[src/rtl/register_file_pkg.sv]
// Shared datapath widths, flag bit positions and the PC next-value helper.
// Consumed by register_file, reg_en8, and the ALU / control unit.
package register_file_pkg;

  localparam int DATA_W = 8;
  localparam int ADDR_W = 16;

  localparam int FLAG_C = 0;
  localparam int FLAG_Z = 1;
  localparam int FLAG_N = 2;
  localparam int FLAG_V = 3;

  // Priority is load > write-low-byte > increment > hold. The increment wraps modulo 2^16.
  function automatic logic [ADDR_W-1:0] pc_next(
    input logic [ADDR_W-1:0] pc,
    input logic              load,
    input logic              write,
    input logic              inc,
    input logic [ADDR_W-1:0] direct,
    input logic [DATA_W-1:0] data
  );
    logic [ADDR_W-1:0] nxt;
    nxt = pc;
    if (load) begin
      nxt = direct;
    end else if (write) begin
      nxt = {pc[ADDR_W-1:DATA_W], data};
    end else if (inc) begin
      nxt = pc + 16'd1;
    end
    return nxt;
  endfunction

endpackage

[src/rtl/reg_en8.sv]
// 8-bit load-enable register with an async active-low reset to RESET_VAL.
// It loads one cycle after the enabling edge and never stalls.
module reg_en8
  import register_file_pkg::*;
#(
  parameter logic [DATA_W-1:0] RESET_VAL = '0
) (
  input  logic              clk,
  input  logic              rst_n,
  input  logic              en,
  input  logic [DATA_W-1:0] d,
  output logic [DATA_W-1:0] q
);

  logic [DATA_W-1:0] data_d;
  logic [DATA_W-1:0] data_q;

  // d is only looked at when en is high, so an undriven d cannot leak into the register.
  always_comb begin
    data_d = data_q;
    if (en) begin
      data_d = d;
    end
  end

  always_ff @(posedge clk or negedge rst_n) begin
    if (!rst_n) begin
      data_q <= RESET_VAL;
    end else begin
      data_q <= data_d;
    end
  end

  assign q = data_q;

endmodule

[src/rtl/register_file.sv]
// CPU architectural registers: ACC, X, Y, SP, IR, FLAGS, plus a 16-bit PC that drives addr_bus.
// Writes are visible one cycle after the enabling edge. The block has no backpressure, and all outputs come from flops.
module register_file
  import register_file_pkg::*;
#(
  parameter logic [ADDR_W-1:0] RESET_PC = 16'h0000,
  parameter logic [DATA_W-1:0] RESET_SP = 8'hFF
) (
  input  logic              clk,
  input  logic              reset,
  input  logic [DATA_W-1:0] data_in,
  input  logic              acc_write,
  input  logic              x_write,
  input  logic              y_write,
  input  logic              sp_write,
  input  logic              ir_write,
  input  logic              flags_write,
  input  logic              pc_write,
  input  logic              pc_load,
  input  logic [ADDR_W-1:0] pc_direct,
  input  logic              pc_inc,
  output logic [DATA_W-1:0] acc_out,
  output logic [DATA_W-1:0] x_out,
  output logic [DATA_W-1:0] y_out,
  output logic [DATA_W-1:0] sp_out,
  output logic [DATA_W-1:0] ir_out,
  output logic [DATA_W-1:0] flags_out,
  output logic [ADDR_W-1:0] pc_out,
  output logic [ADDR_W-1:0] addr_bus
);

  logic [ADDR_W-1:0] pc_d;
  logic [ADDR_W-1:0] pc_q;

  reg_en8 #(.RESET_VAL(8'h00)) u_acc (
    .clk(clk), .rst_n(reset), .en(acc_write), .d(data_in), .q(acc_out)
  );

  reg_en8 #(.RESET_VAL(8'h00)) u_x (
    .clk(clk), .rst_n(reset), .en(x_write), .d(data_in), .q(x_out)
  );

  reg_en8 #(.RESET_VAL(8'h00)) u_y (
    .clk(clk), .rst_n(reset), .en(y_write), .d(data_in), .q(y_out)
  );

  reg_en8 #(.RESET_VAL(RESET_SP)) u_sp (
    .clk(clk), .rst_n(reset), .en(sp_write), .d(data_in), .q(sp_out)
  );

  reg_en8 #(.RESET_VAL(8'h00)) u_ir (
    .clk(clk), .rst_n(reset), .en(ir_write), .d(data_in), .q(ir_out)
  );

  // FLAGS is stored byte-for-byte. Bit meanings are left to the ALU and control unit.
  reg_en8 #(.RESET_VAL(8'h00)) u_flags (
    .clk(clk), .rst_n(reset), .en(flags_write), .d(data_in), .q(flags_out)
  );

  always_comb begin
    pc_d = pc_next(pc_q, pc_load, pc_write, pc_inc, pc_direct, data_in);
  end

  always_ff @(posedge clk or negedge reset) begin
    if (!reset) begin
      pc_q <= RESET_PC;
    end else begin
      pc_q <= pc_d;
    end
  end

  assign pc_out   = pc_q;
  assign addr_bus = pc_q;

endmodule

[config.mk]
export PLATFORM = asap7
export DESIGN_NAME = register_file
export DESIGN_NICKNAME = d
export VERILOG_FILES = /design/src/rtl/register_file_pkg.sv /design/src/rtl/reg_en8.sv /design/src/rtl/register_file.sv
export SDC_FILE = /design/constraint.sdc
export NUM_CORES = 1
export LEC_CHECK = 0
export BUFFER_PORTS_ARGS = -buffer_cell BUFx2_ASAP7_75t_R
export CAP_MARGIN = 40
export CORE_MARGIN = 1
export CORE_UTILIZATION = 48
export CORNER = BC
export DETAILED_ROUTE_END_ITERATION = 10
export GPL_TIMING_DRIVEN = 1
export PLACE_DENSITY = 0.79
export RECOVER_POWER = 25
export SLEW_MARGIN = 10
export SYNTH_ARGS = -nofsm -noshare
export SYNTH_HDL_FRONTEND = slang
export SYNTH_SLANG_ARGS = --single-unit
[constraint.sdc]
# times in ps, capacitances in fF
create_clock -name clk -period 190 [get_ports clk]
set_input_delay 19 -clock clk [delete_from_list [all_inputs] [get_ports clk]]
set_output_delay 19 -clock clk [all_outputs]
set_load 0.5 [all_outputs]
==> results of run 1 <==
-- flip-flops by register name (all words and copies together), names as in the netlist --
register,cells
u_ir.q,8
u_flags.q,8
u_sp.q,8
u_acc.q,8
u_y.q,8
u_x.q,8
addr_bus,16
-- critical path, cell delays in order, from the launching register on --
cell and delay (ps):
DFFASRHQNx1 45, BUFx3 18, OR4x1 36, OR5x1 37
XNOR2x2 22, AO21x1 13
-- power by group through the flow --
stage	sequential, mW	clock [mW]	combinational, mW
4_1_cts	0.499	0.328	0.326
2_1_floorplan	0.511	0	0.188
3_3_place_gp	0.510	0	0.305
3_5_place_dp	0.511	0	0.308
6_report	0.500	0.327	0.326
5_1_grt	0.503	0.342	0.344
-- routing by layer --
layer	routed length [µm]	vias up
M7	0	-
M6	0	0
M5	61	0
M4	139	77
M3	542	330
M2	398	2093
M1	-	1467
-- cell families (layout without fill, tap and decap cells) --
group | count (synthesis) | after routing | synth area share
xor+xnor | 2 | 2 | 0.006617
other cells | 1 | 64 | 0.0009023
compound gates | 86 | 86 | 0.1928
simple gates | 96 | 96 | 0.1820
buf+inv | 105 | 252 | 0.1173
flops | 64 | 64 | 0.5005
-- area by class of cell --
| type | instances | area, µm² |
|---|---|---|
| well taps | 72 | 2.100 |
| tie cells | 64 | 2.799 |
| fillers | 530 | 32.69 |
| clock inverters | 2 | 0.1458 |
| repair buffers | 166 | 12.28 |
| flip-flops and latches | 64 | 24.26 |
| inverters | 70 | 3.062 |
| clock buffers | 14 | 1.283 |
| multi-input cells | 184 | 18.49 |
-- how the worst max path moves through the flow --
stage / to / slack (ps) / cells after the start
final: addr_bus[9] / 6 / 5
after global routing: addr_bus[9] / 0.9 / 5
after CTS: addr_bus[9] / 6 / 5
after detailed placement: addr_bus[14] / 9 / 4
after global placement: addr_bus[14] / 11 / 4
after floorplan: addr_bus[14] / 4 / 5
-- cells in the final DEF (no fill, tap or decap), types with 3 or more instances in the layout --
cell type    count
BUFx2          166
INVx1           70
DFFASRHQNx1     64
TIEHIx1         64
NOR2x1          53
AO21x1          53
OR3x1           12
BUFx3           12
NAND2x1          6
AND2x2           6
OA21x2           5
OA222x2          5
OR4x1            5
OR2x2            3
NOR3x1           3
OA211x2          3
AOI21x1          3
-- through the flow --
| stage | setup slack [ps] | instances | hold WS, ps | total power, mW | area, µm² |
|---|---|---|---|---|---|
| CTS | 6.472 | 632 | 0.3620 | 1.154 | 64.20 |
| finish | 6.492 | 636 | 1.396 | 1.153 | 64.41 |
| floorplan | 4.266 | 417 | -6.792 | 0.6987 | 51.23 |
| detailed placement | 9.377 | 581 | 32.70 | 0.8190 | 60.22 |
| global placement | 11.24 | 581 | 32.58 | 0.8152 | 60.22 |
| global route | 0.8532 | 636 | 0.2801 | 1.189 | 64.41 |
-- Yosys cell counts, types with 3 or more instances --
cell type,count
AND2x2,6
AO21x1,53
AOI21x1,3
BUFx2,34
DFFASRHQNx1,64
INVx1,70
NAND2x1,6
NOR2x1,53
NOR3x1,3
OA211x2,3
OA21x2,5
OA222x2,5
OR2x2,3
OR3x1,12
OR4x1,5
-- what timing repair did --
| item | 4_1_cts | 5_1_grt |
|---|---|---|
| endpoints found under the setup margin | 0 | 0 |
| hold endpoints to repair | 79 | 5 |
| hold buffers | 35 | 4 |
==> flow_metrics.py, run 1 <==
metrics = {
    "run_status": {
        "status": "finished clean",
    },
    "route": {
        "wl_per_cell_um": 1.794,
        "routed-via-count": 3967,
        "firstDrtPassIters": 3,
        "drt-total-wl_um": 1141,
        "ant_nets": 0,
        "route.detailed.drc": 0,
        "drt_iter0_markers": 71,
        "avgViaCountPerCell": 6.237,
    },
    "clock_tree": {
        "clk_latency_ps": 45,
        "cts_tree": "done",
        "cts.sinks": 64,
        "cts_buffers": 9,
        "cts_max_level": 3,
        "post_cts_resized": 0,
        "clk_path_buf_depth": 2,
        "postCtsSetupBuffers": 0,
        "clock-root-buffer": "BUFx2",
        "clk_pin_slew_ps": 24,
    },
    "logic_synthesis": {
        "yosysSeqAreaShare": 0.5005,
        "syn_inst": 354,
        "synth_top_area_frac": 0.5005,
        "yosysWarnings": 1,
        "synthTopCellsByArea": "DFFASRHQNx1 50%, AO21x1 9.6%, NOR2x1 9.6%, INVx1 6.3%, BUFx2 5.1%",
        "syn-cell-area_um2": 48.48,
        "yosysTopAreaCell": "DFFASRHQNx1",
        "async_reset_ff_frac": 1.000,
        "ys_ff_latch": 64,
        "syn_avg_cell_area_um2": 0.1369,
        "synth.distinct_cells": 34,
        "synthFlopType": "DFFASRHQNx1",
    },
    "job": {
        "cap_violations": 0,
    },
    "critical_path": {
        "crit_arrival_ps": 215,
        "worstPathMaxFanout": 4,
        "r2r_slack_ps": 6,
        "setup.worst_path.end_class": "flop",
        "start_kind": "flop",
        "regToRegEndpoint": "addr_bus[9]",
        "r2r_cells": 5,
        "rr_startpoint": "addr_bus[3]",
        "critPathLaunch": "addr_bus[3]",
        "crit_type": "flop to flop",
        "worst-endpoint-required_ps": 222,
    },
    "pwr": {
        "comb_power_share": 0.283,
        "p_per_area_nw_per_um2": 17890,
        "leakage_nw": 27.47,
        "p_clk_frac": 0.284,
        "swShare": 0.3268,
        "power.switching_mw": 0.3767,
        "p_int_mw": 0.7759,
        "ir_drop_v": 0.005619,
        "p_seq_frac": 0.433,
    },
    "finish": {
        "syn_to_final_growth_pct": 32.87,
        "fin_nets": 594,
        "fin_util": 0.6634,
        "drive_gt1_frac": 0.3812,
        "antenna_cells": 0,
    },
    "global_routing": {
        "grt_use_m3": 0.1857,
        "grt_pass1_vias": 3680,
        "grt_pass1_wl_um": 1809,
        "top_usage_layer": "M2",
        "use_m4": 0.03041,
        "grt_max_degree": 33,
        "grt_use_m2": 0.2148,
        "grt_usage": 0.09555,
        "grt_remaining_overflow": 0,
    },
    "floorplan": {
        "chipWidth_um": 12.05,
        "coreArea_um2": 97.10,
        "floorplan.die.height_um": 12.05,
        "pin_count": 115,
        "std_cell_rows": 36,
        "die_area_um2": 145.2,
        "initial_core_util": 0.4992,
    },
    "hold_path": {
        "holdCritPathClass": "input pin to flop",
        "min-delay-start": "pc_direct[7]",
        "whs_endpoint": "addr_bus[7]",
        "holdPathStages": 3,
    },
    "sta": {
        "hold_violations": 0,
        "worstMarginPinSlew_ps": 123.6,
        "layout_min_cycle_time_ps": 183.5,
        "finalSetupTns_ps": 0,
        "setup-violations-final": 0,
        "grt_setup_unrepaired": "false",
        "skew_ps": 3.083,
        "fin_crit_sh": 0.9658,
        "slew_viol_final": 0,
        "slew_headroom": 0.6137,
        "max_freq_mhz": 5449,
    },
    "place": {
        "io_buffers": 114,
        "dpl.hpwl_um": 851.3,
        "gp_congestion": 0.5475,
    },
}
No activity file was read; power rests on OpenSTA's default activity.
==> inputs of run 2 (changes only) <==
- CORE_UTILIZATION: 48 -> 30
- PLACE_DENSITY: 0.79 -> not set
- clock period: 190 -> 180 ps (I/O delays scaled with it)
==> flow_metrics.py, run 2 (synthesis gave the netlist of run 1 again) <==
metrics = {
    "place": {
        "place_area_um2": 61.06,
        "dpl.hpwl_um": 934.6,
        "dp_slack_ps": 3.501,
        "gp_congestion": 0.5651,
        "placed_cells": 604,
        "io_buffers": 114,
    },
    "critical_path": {
        "critPathMaxStageDelay_ps": 45,
        "crit_top_cell": "OR3x2",
        "setup.worst_path.end_class": "flop",
        "crit_chain": "OR5x1 -> OR3x2 -> OA211x2 -> OR3x2",
        "crit_buf_inv": 0,
        "worst-endpoint-required_ps": 223,
        "cp_slowest_cell": "DFFASRHQNx1",
        "critPathTopFamily": "simple AND/OR/NAND/NOR gates",
        "critPathLaunch": "addr_bus[4]",
        "worstPathMaxFanout": 5,
        "crit_arrival_ps": 221,
        "crit_cells": 4,
        "crit_type": "flop to flop",
        "rr_startpoint": "addr_bus[4]",
        "r2r_cells": 4,
        "start_kind": "flop",
    },
    "global_routing": {
        "grt_max_degree": 33,
        "grt_pass1_vias": 3790,
        "grt_remaining_overflow": 0,
        "grt_pass1_wl_um": 1924,
        "grt_usage": 0.07192,
    },
    "route": {
        "firstDrtPassIters": 3,
        "routed-via-count": 3940,
        "drt_iter0_markers": 65,
        "wl_per_cell_um": 1.889,
        "ant_nets": 0,
        "drt-total-wl_um": 1256,
        "route.detailed.drc": 0,
        "avgViaCountPerCell": 5.925,
    },
    "sta": {
        "grt_setup_unrepaired": "true",
        "slew_headroom": 0.6474,
        "finalSetupTns_ps": 0,
        "max_freq_mhz": 5622,
        "layout_min_cycle_time_ps": 177.9,
        "slew_viol_final": 0,
        "post-route-worst-setup-slack_ps": 2.120,
        "worstMarginPinSlew_ps": 112.8,
        "setup-violations-final": 0,
        "hold_violations": 0,
        "hold_slack_ps": 4.004,
        "skew_ps": 3.069,
        "fin_crit_sh": 0.9882,
    },
    "clock_tree": {
        "clk_latency_ps": 48,
        "clk_path_buf_depth": 2,
        "cts.sinks": 64,
        "cts_max_level": 3,
        "cts_tree": "done",
        "clock-root-buffer": "BUFx4",
        "clk_pin_slew_ps": 19,
        "cts_buffers": 9,
    },
    "floorplan": {
        "chipWidth_um": 14.71,
        "coreArea_um2": 156.9,
        "std_cell_rows": 46,
        "die_area_um2": 216.4,
        "pin_count": 115,
        "initial_core_util": 0.3089,
        "floorplan.die.height_um": 14.71,
    },
    "hold_path": {
        "min-delay-start": "pc_direct[3]",
        "holdPathStages": 3,
        "holdCritPathClass": "input pin to flop",
    },
    "pwr": {
        "leakage_nw": 28.49,
        "finalPower_mw": 1.280,
        "ir_drop_v": 0.005091,
        "p_per_area_nw_per_um2": 19390,
    },
    "finish": {
        "mostFrequentLayoutCells": "159 x BUFx2, 70 x INVx1, 64 x DFFASRHQNx1, 64 x TIEHIx1",
        "final_cells": 665,
        "drive_gt1_frac": 0.3909,
        "antenna_cells": 0,
        "final_common_cell": "BUFx2",
        "fin_nets": 603,
        "stdcell_area_um2": 66.00,
        "syn_to_final_growth_pct": 36.15,
        "largest_reg_flops": 16,
        "fin_util": 0.4206,
    },
    "run_status": {
        "status": "finished clean",
    },
    "job": {
        "cap_violations": 0,
    },
}
-- run 2: cell types whose count changed in the layout (fill, tap and decap cells not counted) --
cell	before	now
INVx4	0	1
OR2x6	0	1
OR2x4	1	0
BUFx4	0	9
INVx3	2	3
BUFx3	12	16
INVx5	0	2
BUFx2	166	159
BUFx8	1	0
-- run 2: path summary, 6_finish.rpt --
kind                                      to  slack, ps
worst max register to register  addr_bus[14]          2
max in group asynchronous       addr_bus[10]        105
min in group asynchronous          u_sp.q[2]          5
worst max-delay path            addr_bus[14]          2
worst min register to register      u_y.q[4]         51
worst min-delay path             addr_bus[3]          4
-- run 2: report_power, final --
part           total (mW)  switching, mW  internal (mW)
Clock               0.398          0.221          0.177
Combinational       0.353          0.169          0.184
Sequential          0.528         0.0419          0.486
-- run 2: final cells by class --
class                           instances  area [µm²]
Clock buffer                           10       1.152
Clock inverter                          6      0.5103
Fill cell                             802       90.94
Inverter                               70       3.062
Multi-Input combinational cell        184       18.55
Sequential cell                        64       24.26
Tap cell                               92       2.683
Tie cell                               64       2.799
Timing Repair Buffer                  175       12.99
-- run 2: timing repair --
item	in CTS	in global routing
hold buffers	41	2
resized for setup	0	1
setup buffers	0	2
setup endpoints to repair	0	5
hold endpoints to repair	76	2
-- run 2: worst min-delay path, delay by kind of cell --
| family | cells | cell delay, ps |
|---|---|---|
| compound gates | 2 | 35 |
| buf+inv | 1 | 11 |
-- run 2: layer usage --
layer | GRT usage | wire length (µm) | vias to the layer above
M1 | - | - | 1485
M2 | 0.1648 | 502 | 2145
M3 | 0.1342 | 566 | 257
M4 | 0.02909 | 141 | 53
M5 | 0.02606 | 46 | 0
M6 | 0 | 0 | 0
M7 | 0 | 0 | -
